## src/rtl/usb_rx_deframer_pkg.sv

```systemverilog
// Shared USB line constants and the unstuffer result bundle.
// The stuffing length is reused by the TX stuffer.
package usb_rx_deframer_pkg;
    localparam int         USB_STUFF_LEN    = 6;
    localparam logic [7:0] USB_SYNC_PATTERN = 8'h80;

    typedef struct packed {
        logic data_stb;   // strobe carrying a real (non-stuffed) data bit
        logic stuff_err;  // one too many consecutive 1s
    } unstuff_t;
endpackage

```

## src/rtl/usb_rx_unstuff.sv

```systemverilog
// Counts consecutive 1s inside a packet, drops stuffed 0s and flags stuff violations.
// The result is combinational so the parent can register its pulses on the same strobe.
module usb_rx_unstuff
    import usb_rx_deframer_pkg::*;
#(
    parameter int STUFF_LEN = USB_STUFF_LEN
) (
    input  logic     clk,
    input  logic     rst_n,
    input  logic     bit_strobe,
    input  logic     bit_in,
    input  logic     se0,
    input  logic     in_data,
    input  logic     sync_end,
    output unstuff_t us
);
    localparam int CW = $clog2(STUFF_LEN + 1);

    logic [CW-1:0] ones;
    logic          strobing;
    logic          at_limit;

    assign strobing     = bit_strobe & in_data & ~se0;
    assign at_limit     = (ones == CW'(STUFF_LEN));
    assign us.data_stb  = strobing & ~at_limit;
    assign us.stuff_err = strobing & at_limit & bit_in;

    // SYNC's final 1 already counts toward the stuffing run.
    always_ff @(posedge clk or negedge rst_n) begin
        if (!rst_n)
            ones <= '0;
        else if (sync_end)
            ones <= CW'(1);
        else if (strobing)
            ones <= (at_limit || !bit_in) ? '0 : ones + 1'b1;
    end
endmodule

```

## src/rtl/usb_rx_deframer.sv

```systemverilog
// USB RX deframer: SYNC hunt, byte assembly (LSB first) and EOP/error framing.
// Bit unstuffing is delegated to usb_rx_unstuff.
module usb_rx_deframer
    import usb_rx_deframer_pkg::*;
#(
    parameter int SYNC_MIN_ZEROS = 3,
    parameter int STUFF_LEN      = USB_STUFF_LEN
) (
    input  logic       clk,
    input  logic       rst_n,
    input  logic       bit_strobe,
    input  logic       bit_in,
    input  logic       se0,
    output logic [7:0] rx_data,
    output logic       rx_valid,
    output logic       rx_active,
    output logic       pkt_end,
    output logic       err_stuff,
    output logic       err_align
);
    typedef enum logic [1:0] {S_IDLE, S_DATA, S_EOP} state_t;

    state_t     state;
    logic [2:0] zcnt;
    logic [2:0] bcnt;
    logic [7:0] sh;
    logic       se0_seen;
    logic       sync_end;
    logic [7:0] sh_next;
    unstuff_t   us;

    assign sync_end = bit_strobe && (state == S_IDLE) && !se0 && bit_in
                      && (zcnt >= 3'(SYNC_MIN_ZEROS));
    assign sh_next  = {bit_in, sh[7:1]};

    usb_rx_unstuff #(.STUFF_LEN(STUFF_LEN)) u_unstuff (
        .clk        (clk),
        .rst_n      (rst_n),
        .bit_strobe (bit_strobe),
        .bit_in     (bit_in),
        .se0        (se0),
        .in_data    (state == S_DATA),
        .sync_end   (sync_end),
        .us         (us)
    );

    always_ff @(posedge clk or negedge rst_n) begin
        if (!rst_n) begin
            state     <= S_IDLE;
            zcnt      <= '0;
            bcnt      <= '0;
            sh        <= '0;
            se0_seen  <= 1'b0;
            rx_data   <= 8'h00;
            rx_valid  <= 1'b0;
            rx_active <= 1'b0;
            pkt_end   <= 1'b0;
            err_stuff <= 1'b0;
            err_align <= 1'b0;
        end else begin
            rx_valid  <= 1'b0;
            pkt_end   <= 1'b0;
            err_stuff <= 1'b0;
            err_align <= 1'b0;
            if (bit_strobe) begin
                case (state)
                    S_IDLE: if (!se0) begin
                        if (!bit_in) begin
                            if (zcnt != 3'd7) zcnt <= zcnt + 3'd1;
                        end else if (sync_end) begin
                            state     <= S_DATA;
                            rx_active <= 1'b1;
                            bcnt      <= '0;
                            zcnt      <= '0;
                        end else begin
                            zcnt <= '0;
                        end
                    end
                    // se0 outranks both the stuff check and byte completion.
                    S_DATA: if (se0) begin
                        pkt_end   <= (bcnt == 3'd0);
                        err_align <= (bcnt != 3'd0);
                        rx_active <= 1'b0;
                        se0_seen  <= 1'b1;
                        state     <= S_EOP;
                    end else if (us.stuff_err) begin
                        err_stuff <= 1'b1;
                        rx_active <= 1'b0;
                        se0_seen  <= 1'b0;
                        state     <= S_EOP;
                    end else if (us.data_stb) begin
                        sh   <= sh_next;
                        bcnt <= bcnt + 3'd1;
                        if (bcnt == 3'd7) begin
                            rx_data  <= sh_next;
                            rx_valid <= 1'b1;
                        end
                    end
                    // Wait for SE0, then leave on the first non-SE0 (J) strobe.
                    S_EOP: if (se0) begin
                        se0_seen <= 1'b1;
                    end else if (se0_seen) begin
                        state <= S_IDLE;
                        zcnt  <= '0;
                    end
                    default: state <= S_IDLE;
                endcase
            end
        end
    end
endmodule

```

## config.mk

```make
export PLATFORM = ihp-sg13g2
export DESIGN_NAME = usb_rx_deframer
export DESIGN_NICKNAME = d
export VERILOG_FILES = /design/src/rtl/usb_rx_deframer_pkg.sv /design/src/rtl/usb_rx_unstuff.sv /design/src/rtl/usb_rx_deframer.sv
export SDC_FILE = /design/constraint.sdc
export NUM_CORES = 1
export LEC_CHECK = 0
export BUFFER_PORTS_ARGS = -buffer_cell sg13g2_buf_1
export CELL_PAD_IN_SITES_DETAIL_PLACEMENT = 0
export CELL_PAD_IN_SITES_GLOBAL_PLACEMENT = 1
export CORE_MARGIN = 30
export CORE_UTILIZATION = 38
export CTS_BUF_LIST = sg13g2_buf_16
export CTS_CLUSTER_SIZE = 5
export DETAILED_ROUTE_END_ITERATION = 6
export PLACE_DENSITY = 0.63
export SYNTH_ARGS = -nofsm -noshare
export SYNTH_HDL_FRONTEND = slang
export SYNTH_HIERARCHICAL = 1
export SYNTH_SLANG_ARGS = --single-unit
```

## constraint.sdc

```tcl
create_clock -name clk -period 4.3 [get_ports clk]
set_input_delay 1.29 -clock clk [delete_from_list [all_inputs] [get_ports clk]]
set_output_delay 1.29 -clock clk [all_outputs]
set_load 0.03 [all_outputs]
```

==> qor.yml, run 1 <==
status:
  outcome: "complete, no violations"
detailed_routing:
  drt-initial-drc-count: 59
  dr.pass1.iters: 4
  routed_wirelength_mm: 4.52
  ant_nets: 0
  drc: 0
  drt-wirelength-per-cell_um: 25.5
  vias: 1108
  via_per_inst: 6.26
critical_path:
  criticalPathCategory: "input port to flip-flop"
  critPathArrivalTime_ps: 2910
  reg2reg_depth: 8
  r2r_end: "bcnt[1]"
  cp-end-kind: "flip-flop"
  reg2reg_from: "state[1]"
  reg2reg_setup_slack_ps: 2270
  worstSetupStartpointType: "input port"
  worst-path-max-fanout: 8
  cp_data_required_time_ps: 4340
run:
  max_cap_violations: 0
yosys:
  synth_area_sq_um: 2760
  syn_area_per_cell_sq_um: 18.8
  syn-num-nets: 152
  synth_top_area_frac: 0.567
  yosys_warnings: 4
  ys_top_cells_by_area: "dfrbpq_1 (57%), mux2_1 (9.2%), o21ai_1 (5.3%)"
  syn_inst: 147
  synth_top_cell_by_area: "dfrbpq_1"
  ys_seq_area_frac: 0.567
  synth_cell_types: 23
  synth_seq_cells: 32
clock_tree:
  postCtsSetupBuffers: 0
  numCtsBuffers: 9
  cts.sinks: 32
  cts_max_path_buffers: 2
  root_buffer: "buf_16"
  h-tree-depth: 3
  clk_pin_slew_ps: 20
  holdBufCountCts: 0
  cts_resized: 0
  clkLatencyLatePin_ps: 160
  cts_tree: "done"
floorplanning:
  io_pins: 18
  start_util: 0.391
  die_w_um: 145
  coreArea_sq_um: 7070
  taps: 0
  die_area_sq_um: 21100
  rows: 22
  die_h_um: 145
layout:
  antenna_cells: 0
  area_growth_pct: 19.2
  drive_gt1_frac: 0.0678
  nets: 184
  final_common_cell: "dfrbpq_1"
  n_fill_cell: 419
  final_cell_mix: "dfrbpq_1 (32), buf_1 (25), o21ai_1 (16)"
placement:
  dp_hpwl_mm: 3.45
  portBuffers: 17
  gp_congestion: 0.502
grt:
  grt_start_max_net_pins: 9
  grt_use_total: 0.0308
  grt_overflow: 0
  grt_pass1_vias: 1135
  grt_pass1_wl_mm: 7.16
  antenna_found_initial: 0
sta:
  final.min_clock_period_ps: 2870
  slew_violations: 0
  min_period_over_period: 0.667
  max_freq_ghz: 0.349
  setup_viol: 0
  slew_headroom: 0.803
  rsz0062_at_grt: "false"
  worstMarginPinSlew_ps: 495
  fanout_violations: 0
  finClkSkew_ps: 1.77
  tns_ps: 0
  hold_violations: 0
power:
  power-per-cell-area_nw_per_um2: 283
  finalPower_mw: 0.932
  leakagePower_nw: 254
  vdd_drop_max_v: 0.00269
worst_hold_path:
  holdPathStages: 2
  min_to: "rx_active"
  hp-start: "rx_active"
  hold_path_class: "flip-flop to flip-flop"
[synthesized netlist by cell type]
library cell  instances
buf_4                 2
or2_1                 3
or4_1                 3
nand2b_2              2
dfrbpq_1             32
inv_1                12
nand2b_1              7
buf_8                 1
nand3b_1              3
or3_1                 1
nor3_1                7
mux2_1               14
nor3_2                1
nor2b_1               5
a21o_1                4
o21ai_1              16
buf_1                 1
a21oi_1               6
nor4_1                6
nand2_1              11
nand3_1               1
nor2_1                7
a22oi_1               2
[logic make-up after synthesis]
family,after synthesis,synth area share
AND/OR/NAND/NOR,57,0.197
flip-flops,32,0.567
AO/OA/AOI/OAI,28,0.0985
buffers and inverters,16,0.0453
multiplexers,14,0.0919
[area by class of cell]
cell class / count / area [sq um] / area share
flip-flops and latches: 32 / 1570 / 0.476
clock buffers: 9 / 408 / 0.124
multi-input cells: 99 / 1070 / 0.325
inverters: 12 / 65.3 / 0.0198
repair buffers: 25 / 181 / 0.0551
[layer usage]
layer   wire (um)  up-vias  track usage  share of wire
Metal5          0        -            0              0
Metal1          -      600            -              -
Metal4         41        0            0         0.0091
Metal3       2080       13       0.0498           0.46
Metal2       2390      495       0.0762           0.53
[worst max-delay path, stage by stage]
cell,delay [ps]
buf_1,130
nand3b_1,300
nor4_1,470
or4_1,310
buf_1,200
nor3_1,90
a21o_1,110
[stage by stage]
step,util,hold slack (ps),setup WS (ps),instance area (sq um),instances
3_5_place_dp,0.408,292,1260,2880,168
2_1_floorplan,-,272,1790,2760,147
3_3_place_gp,0.408,291,1400,2880,168
6_report,0.466,297,1430,3290,177
5_1_grt,0.466,318,1240,3290,177
4_1_cts,0.466,300,1430,3290,177
[registers in the layout, summed over array words and instances, names as in the netlist]
| name | flops |
|---|---|
| se0_seen | 1 |
| rx_data | 8 |
| pkt_end | 1 |
| u_unstuff/ones | 3 |
| rx_active | 1 |
| zcnt | 3 |
| err_stuff | 1 |
| state | 2 |
| rx_valid | 1 |
| bcnt | 3 |
| err_align | 1 |
| sh | 7 |
[power by group]
group          switching (mW)  total, mW  internal (mW)
sequential             0.0166      0.456          0.440
combinational          0.0430     0.0717         0.0287
clock                   0.101      0.404          0.303
[how the worst max path moves through the flow]
stage / from / endpoint / slack [ps]
detailed placement: bit_strobe / bcnt[1] / 1260
CTS: bit_strobe / bcnt[1] / 1430
floorplan: se0 / sh[5] / 1790
finish: bit_strobe / bcnt[1] / 1430
global route: bit_strobe / bcnt[1] / 1240
global placement: bit_strobe / sh[2] / 1400
(Power assumes the default switching activity.)
==> run 2, diff against run 1 <==
--- a/config.mk
+++ b/config.mk
@@ -13,7 +13,7 @@
 export CTS_BUF_LIST = sg13g2_buf_16
 export CTS_CLUSTER_SIZE = 5
 export DETAILED_ROUTE_END_ITERATION = 6
-export PLACE_DENSITY = 0.63
+export PLACE_DENSITY = 0.66
 export SYNTH_ARGS = -nofsm -noshare
 export SYNTH_HDL_FRONTEND = slang
 export SYNTH_HIERARCHICAL = 1
==> constraint.sdc (replaced) <==
create_clock -name clk -period 2.6 [get_ports clk]
set_input_delay 0.78 -clock clk [delete_from_list [all_inputs] [get_ports clk]]
set_output_delay 0.78 -clock clk [all_outputs]
set_load 0.03 [all_outputs]
==> run 2 against run 1 <==
  * Cell area rose by 0.44%
  * Clock skew rose by 3.5 ps
  * Clock power grew 65%
  * Worst hold slack about the same
  * Critical path type unchanged
  * Highest routed layer unchanged
==> qor.yml, run 2 (synthesis gave the netlist of run 1 again) <==
status:
  outcome: "complete, no violations"
clock_tree:
  root_buffer: "buf_16"
  cts.sinks: 32  # unchanged
  clk_pin_slew_ps: 20  # about the same
  clkLatencyLatePin_ps: 160  # about the same
  cts_resized: 0  # unchanged
  cts_max_path_buffers: 2  # unchanged
  postCtsSetupBuffers: 0  # unchanged
  holdBufCountCts: 0  # unchanged
  numCtsBuffers: 9  # unchanged
  cts_tree: "done"
  h-tree-depth: 3  # unchanged
layout:
  fin_cells: 179  # +1.1%
  largest_register: "rx_data"
  seqCellArea_sq_um: 1570  # unchanged
  final_common_cell: "dfrbpq_1"
  reg_top3: "rx_data (8), sh (7)"
  n_fill_cell: 411  # -1.9%
  area_growth_pct: 19.7
  drive_gt1_frac: 0.0670  # -0.000758
  largest_reg_flops: 8  # unchanged
  final_cell_mix: "dfrbpq_1 (32), buf_1 (27), o21ai_1 (16)"
  stdcell_area_sq_um: 3310  # +0.44%
  antenna_cells: 0  # unchanged
  multi_input_area_sq_um: 1070  # unchanged
  nets: 186  # +1.1%
critical_path:
  reg2reg_from: "state[1]"
  critical_path_buf_inv_count: 2  # unchanged
  worstSetupStartpointType: "input port"
  worst-path-max-fanout: 8  # unchanged
  criticalPathCategory: "input port to flip-flop"
  reg2reg_setup_slack_ps: 950  # -1320 ps
  cp_top_family: "simple AND/OR/NAND/NOR gates"
  r2r_end: "rx_data[6]"
  reg2reg_depth: 8  # unchanged
  cp_slowest_cell: "nor3_2"
  crit_path_frequent_cell: "buf_1"
  crit_chain: "buf_1 -> nand3b_1 -> buf_1 -> nor4_1 -> or4_1 -> nor3_2 -> mux2_1"
  crit_start: "se0"
  slowest_delay_ps: 320  # -150 ps
  cp-end-kind: "flip-flop"
  cp_data_required_time_ps: 2640  # -1700 ps
  critPathArrivalTime_ps: 2100  # -810 ps
  cp.depth: 7  # unchanged
  crit_end: "rx_data[6]"
worst_hold_path:
  hold_path_class: "flip-flop to flip-flop"
grt:
  antenna_found_initial: 0  # unchanged
  grt_pass1_wl_mm: 7.41  # +3.5%
  grt_overflow: 0  # unchanged
  grt_use_total: 0.0314  # +0.000647
  grt_pass1_vias: 1184  # +4.3%
  grt_start_max_net_pins: 9  # unchanged
floorplanning:
  taps: 0  # unchanged
  io_pins: 18  # unchanged
  die_h_um: 145  # unchanged
  die_w_um: 145  # unchanged
  rows: 22  # unchanged
  start_util: 0.391  # unchanged
  die_area_sq_um: 21100  # unchanged
  coreArea_sq_um: 7070  # unchanged
detailed_routing:
  drt-wirelength-per-cell_um: 26.1  # +2.1%
  routed_wirelength_mm: 4.67  # +3.3%
  drt-initial-drc-count: 51  # -14%
  drc: 0  # unchanged
  vias: 1147  # +3.5%
  ant_nets: 0  # unchanged
  via_per_inst: 6.41  # +2.4%
  dr.pass1.iters: 4  # unchanged
sta:
  setup_viol: 0  # unchanged
  max_freq_ghz: 0.485
  worstMarginPinSlew_ps: 446  # -48.5 ps
  rsz0062_at_grt: "false"
  fanout_violations: 0  # unchanged
  tns_ps: 0  # unchanged
  hold_violations: 0  # unchanged
  slew_violations: 0  # unchanged
  postLayoutSetupSlackWorst_ps: 539  # -894 ps
  slew_headroom: 0.822  # +0.0193
  final.min_clock_period_ps: 2060
  min_period_over_period: 0.793
  finClkSkew_ps: 5.23  # +3.47 ps
placement:
  portBuffers: 17  # unchanged
  pre_cts_ws_ps: 370  # -894 ps
  placed_area_sq_um: 2900  # +0.50%
  gp_congestion: 0.520  # +3.7%
  dp_hpwl_mm: 3.62  # +4.9%
  dp_cells: 170  # +1.2%
power:
  power-per-cell-area_nw_per_um2: 467  # +65%
  finalPower_mw: 1.54  # +66%
  leakagePower_nw: 256  # +0.55%
  vdd_drop_max_v: 0.00234  # -13%
run:
  max_cap_violations: 0  # unchanged
## run 2: changes by cell type in the layout (fill, tap and decap cells not counted), sizes merged
cell,previous run,this run
buf,34,36
## run 2: routing by layer
layer	up-vias	global-route usage	wire length, um	share of wire
Metal4	0	0	94	0.020
Metal1	601	-	-	-
Metal5	-	0	0	0
Metal2	524	0.0710	2260	0.49
Metal3	22	0.0562	2310	0.49
## run 2: layout make-up
class                           instances  area share
Sequential cell                        32       0.474
Multi-Input combinational cell         99       0.324
Clock buffer                            9       0.123
Timing Repair Buffer                   27      0.0592
Inverter                               12      0.0197
## run 2: tightest hold or removal path, cell delays in order (launching register included)
cell and delay [ps]:
dfrbpq_1 180, nand2_1 40, o21ai_1 40
## run 2: where the power goes
part | switching (mW) | internal (mW)
clock | 0.167 | 0.501
sequential | 0.0278 | 0.727
combinational | 0.0727 | 0.0477
total | 0.268 | 1.28
## run 2: worst min-delay path by stage
stage	from	end	slack, ps	cells past startpoint
after floorplan	sh[7]	sh[7]	270	2
after global placement	rx_active	rx_active	290	2
after detailed placement	rx_active	rx_active	290	2
after CTS	sh[7]	sh[7]	300	2
after global routing	sh[7]	sh[7]	320	2
final	sh[7]	sh[7]	300	2
## run 2: through the flow
step	utilization	hold WS (ps)
6_report	0.468	297
5_1_grt	0.468	316
4_1_cts	0.468	302
3_5_place_dp	0.410	293
3_3_place_gp	0.410	287
2_1_floorplan	-	272
==> run 3, diff against run 2 <==
--- a/config.mk
+++ b/config.mk
@@ -5,6 +5,7 @@
 export SDC_FILE = /design/constraint.sdc
 export NUM_CORES = 1
 export LEC_CHECK = 0
+export ABC_AREA = 1
 export BUFFER_PORTS_ARGS = -buffer_cell sg13g2_buf_1
 export CELL_PAD_IN_SITES_DETAIL_PLACEMENT = 0
 export CELL_PAD_IN_SITES_GLOBAL_PLACEMENT = 1
@@ -13,7 +14,7 @@
 export CTS_BUF_LIST = sg13g2_buf_16
 export CTS_CLUSTER_SIZE = 5
 export DETAILED_ROUTE_END_ITERATION = 6
-export PLACE_DENSITY = 0.66
+export PLACE_DENSITY = 0.65
 export SYNTH_ARGS = -nofsm -noshare
 export SYNTH_HDL_FRONTEND = slang
 export SYNTH_HIERARCHICAL = 1
==> constraint.sdc (replaced) <==
create_clock -name clk -period 1.93 [get_ports clk]
set_input_delay 0.579 -clock clk [delete_from_list [all_inputs] [get_ports clk]]
set_output_delay 0.579 -clock clk [all_outputs]
set_load 0.03 [all_outputs]
==> run 3 against run 2 <==
  * Clock skew fell by 2.8 ps
  * Utilization rose by 0.66 points
  * Largest power group unchanged
  * Sequential cell count did not move
  * Synthesized area fell by 1.5%
  * Synthesized cell count rose by 14%
==> qor.yml, run 3 <==
detailed_routing:
  routed_wirelength_mm: 4.43  # -5.1%
  drt-initial-drc-count: 64  # +25%
  drt-wirelength-per-cell_um: 21.7  # -17%
  ant_nets: 0  # unchanged
  drc: 0  # unchanged
  vias: 1163  # +1.4%
  via_per_inst: 5.70  # -11%
  dr.pass1.iters: 4  # unchanged
grt:
  grt_overflow: 0  # unchanged
  metal4_usage: 0  # unchanged
  top_usage_layer: "Metal2"
  grt_pass1_wl_mm: 6.98  # -5.7%
  grt_use_total: 0.0303  # -0.00110
  antenna_found_initial: 0  # unchanged
  grt_pass1_vias: 1184  # unchanged
  grt_use_metal2: 0.0744  # +0.00346
  use_metal3: 0.0496  # -0.00656
  grt_start_max_net_pins: 9  # unchanged
clock_tree:
  clk_pin_slew_ps: 20  # about the same
  numCtsBuffers: 9  # unchanged
  cts_resized: 0  # unchanged
  clkLatencyLatePin_ps: 160  # about the same
  cts.sinks: 32  # unchanged
  h-tree-depth: 3  # unchanged
  root_buffer: "buf_16"
  holdBufCountCts: 0  # unchanged
  postCtsSetupBuffers: 0  # unchanged
  cts_tree: "done"
  cts_max_path_buffers: 2  # unchanged
sta:
  hold_violations: 0  # unchanged
  timing.hold.ws_ps: 282  # -14.9 ps
  setup_viol: 0  # unchanged
  max_freq_ghz: 0.637
  finClkSkew_ps: 2.48  # -2.76 ps
  final.min_clock_period_ps: 1570
  fanout_violations: 0  # unchanged
  min_period_over_period: 0.814
  slew_headroom: 0.908  # +0.0859
  worstMarginPinSlew_ps: 231  # -215 ps
  tns_ps: 0  # unchanged
  slew_violations: 0  # unchanged
  rsz0062_at_grt: "false"
power:
  power-per-cell-area_nw_per_um2: 746  # +60%
  vdd_drop_max_v: 0.00444  # +90%
  leakagePower_nw: 247  # -3.2%
  finalPower_mw: 2.47  # +60%
layout:
  final_cell_mix: "nand2_1 (38), dfrbpq_1 (32), buf_1 (29)"
  area_growth_pct: 21.9
  reg_top3: "rx_data (8), sh (7)"
  largest_reg_flops: 8  # unchanged
  n_fill_cell: 424  # +3.2%
  antenna_cells: 0  # unchanged
  largest_register: "rx_data"
  final_util: 0.475  # +0.00665
  drive_gt1_frac: 0.113  # +0.0457
  final_common_cell: "nand2_1"
  nets: 211  # +13%
placement:
  dp_hpwl_mm: 3.51  # -3.1%
  gp_congestion: 0.487  # -6.4%
  portBuffers: 17  # unchanged
yosys:
  syn_area_per_cell_sq_um: 16.2  # -14%
  synth_area_sq_um: 2720  # -1.5%
  synth-main-ff-cell: "dfrbpq_1"
  yosys_warnings: 4  # unchanged
  syn-num-nets: 173  # +14%
  synthTopCellsByCount: "nand2_1 (38), dfrbpq_1 (32), inv_1 (19), o21ai_1 (19), a21oi_1 (11)"
  synth.most_common_cell: "nand2_1"
  synth_cell_types: 23  # unchanged
  ys_top_cells_by_area: "dfrbpq_1 (58%), nand2_1 (10%), o21ai_1 (6.3%)"
  synth_seq_cells: 32  # unchanged
  synth_top_cell_by_area: "dfrbpq_1"
  ys_seq_area_frac: 0.576  # +0.00868
  syn_inst: 168  # +14%
  synth_top_area_frac: 0.576  # +0.00868
floorplanning:
  die_h_um: 145  # -0.44%
  coreArea_sq_um: 6990  # -1.1%
  taps: 0  # unchanged
  die_w_um: 145  # -0.44%
  rows: 22  # unchanged
  start_util: 0.390  # -0.00150
  io_pins: 18  # unchanged
  die_area_sq_um: 20900  # -0.89%
critical_path:
  worstSetupStartpointType: "input port"
  cp-end-kind: "flip-flop"
  critPathArrivalTime_ps: 1590  # -510 ps
  cp_data_required_time_ps: 1950  # -690 ps
  criticalPathCategory: "input port to flip-flop"
  worst-path-max-fanout: 8  # unchanged
  reg2reg_from: "state[0]"
  crit_start: "se0"
worst_hold_path:
  hp-start: "bcnt[2]"
  hold_path_class: "flip-flop to flip-flop"
status:
  outcome: "complete, no violations"
run:
  max_cap_violations: 0  # unchanged
[run 3: changes by cell type in the layout (fill, tap and decap cells not counted), sizes merged, moves of 4 or more]
cell / delta
nand3: +9
a21o: -4
inv: +9
nor2: +4
a21oi: +5
nor4: -6
mux2: -13
nand2b: -6
nand2: +32
[run 3: area by class of cell]
| class | instances | area, sq um | area share |
|---|---|---|---|
| Multi-Input combinational cell | 113 | 1010 | 0.305 |
| Timing Repair Buffer | 29 | 210 | 0.0635 |
| Sequential cell | 32 | 1570 | 0.473 |
| Inverter | 21 | 118 | 0.0356 |
| Clock buffer | 9 | 408 | 0.123 |
[run 3: cell families (layout without fill, tap and decap cells)]
group	after synthesis	count (layout)	share of synthesized area
xor gates and xnor gates	2	2	0.0107
DFF	32	32	0.576
and+or+nand+nor	80	80	0.255
buffers and inverters	23	59	0.0520
AOI/OAI and AO/OA	30	30	0.100
muxes	1	1	0.00667
[run 3: layer usage]
layer	vias up	routed length, um
Metal1	647	-
Metal2	514	2490
Metal3	2	1940
Metal4	0	3
Metal5	-	0
[run 3: metrics by stage]
stage,setup slack (ps),cells,cell area (sq um)
global route,201,204,3320
global placement,202,195,2910
finish,360,204,3320
detailed placement,204,195,2910
CTS,371,204,3320
floorplan,513,168,2720
[run 3: worst paths after layout]
path,end,slack (ps),cells after the start
worst max-delay path,sh[4],360,9
worst min-delay path,pkt_end,280,1
worst max register to register,sh[4],380,12
worst min register to register,pkt_end,280,1
max in group asynchronous,pkt_end,780,3
min in group asynchronous,zcnt[2],660,1
[run 3: report_power, final]
group          internal (mW)  total [mW]  switching (mW)
Sequential              1.11        1.19          0.0808
Combinational          0.140       0.374           0.234
Clock                  0.675       0.904           0.229
[run 3: worst max-delay path: stages]
cell and delay (ps):
buf_1 70, buf_1 150, nor3_2 120, nand2_1 100
nor2_2 140, buf_1 140, buf_1 170, nand2_1 80
o21ai_1 50
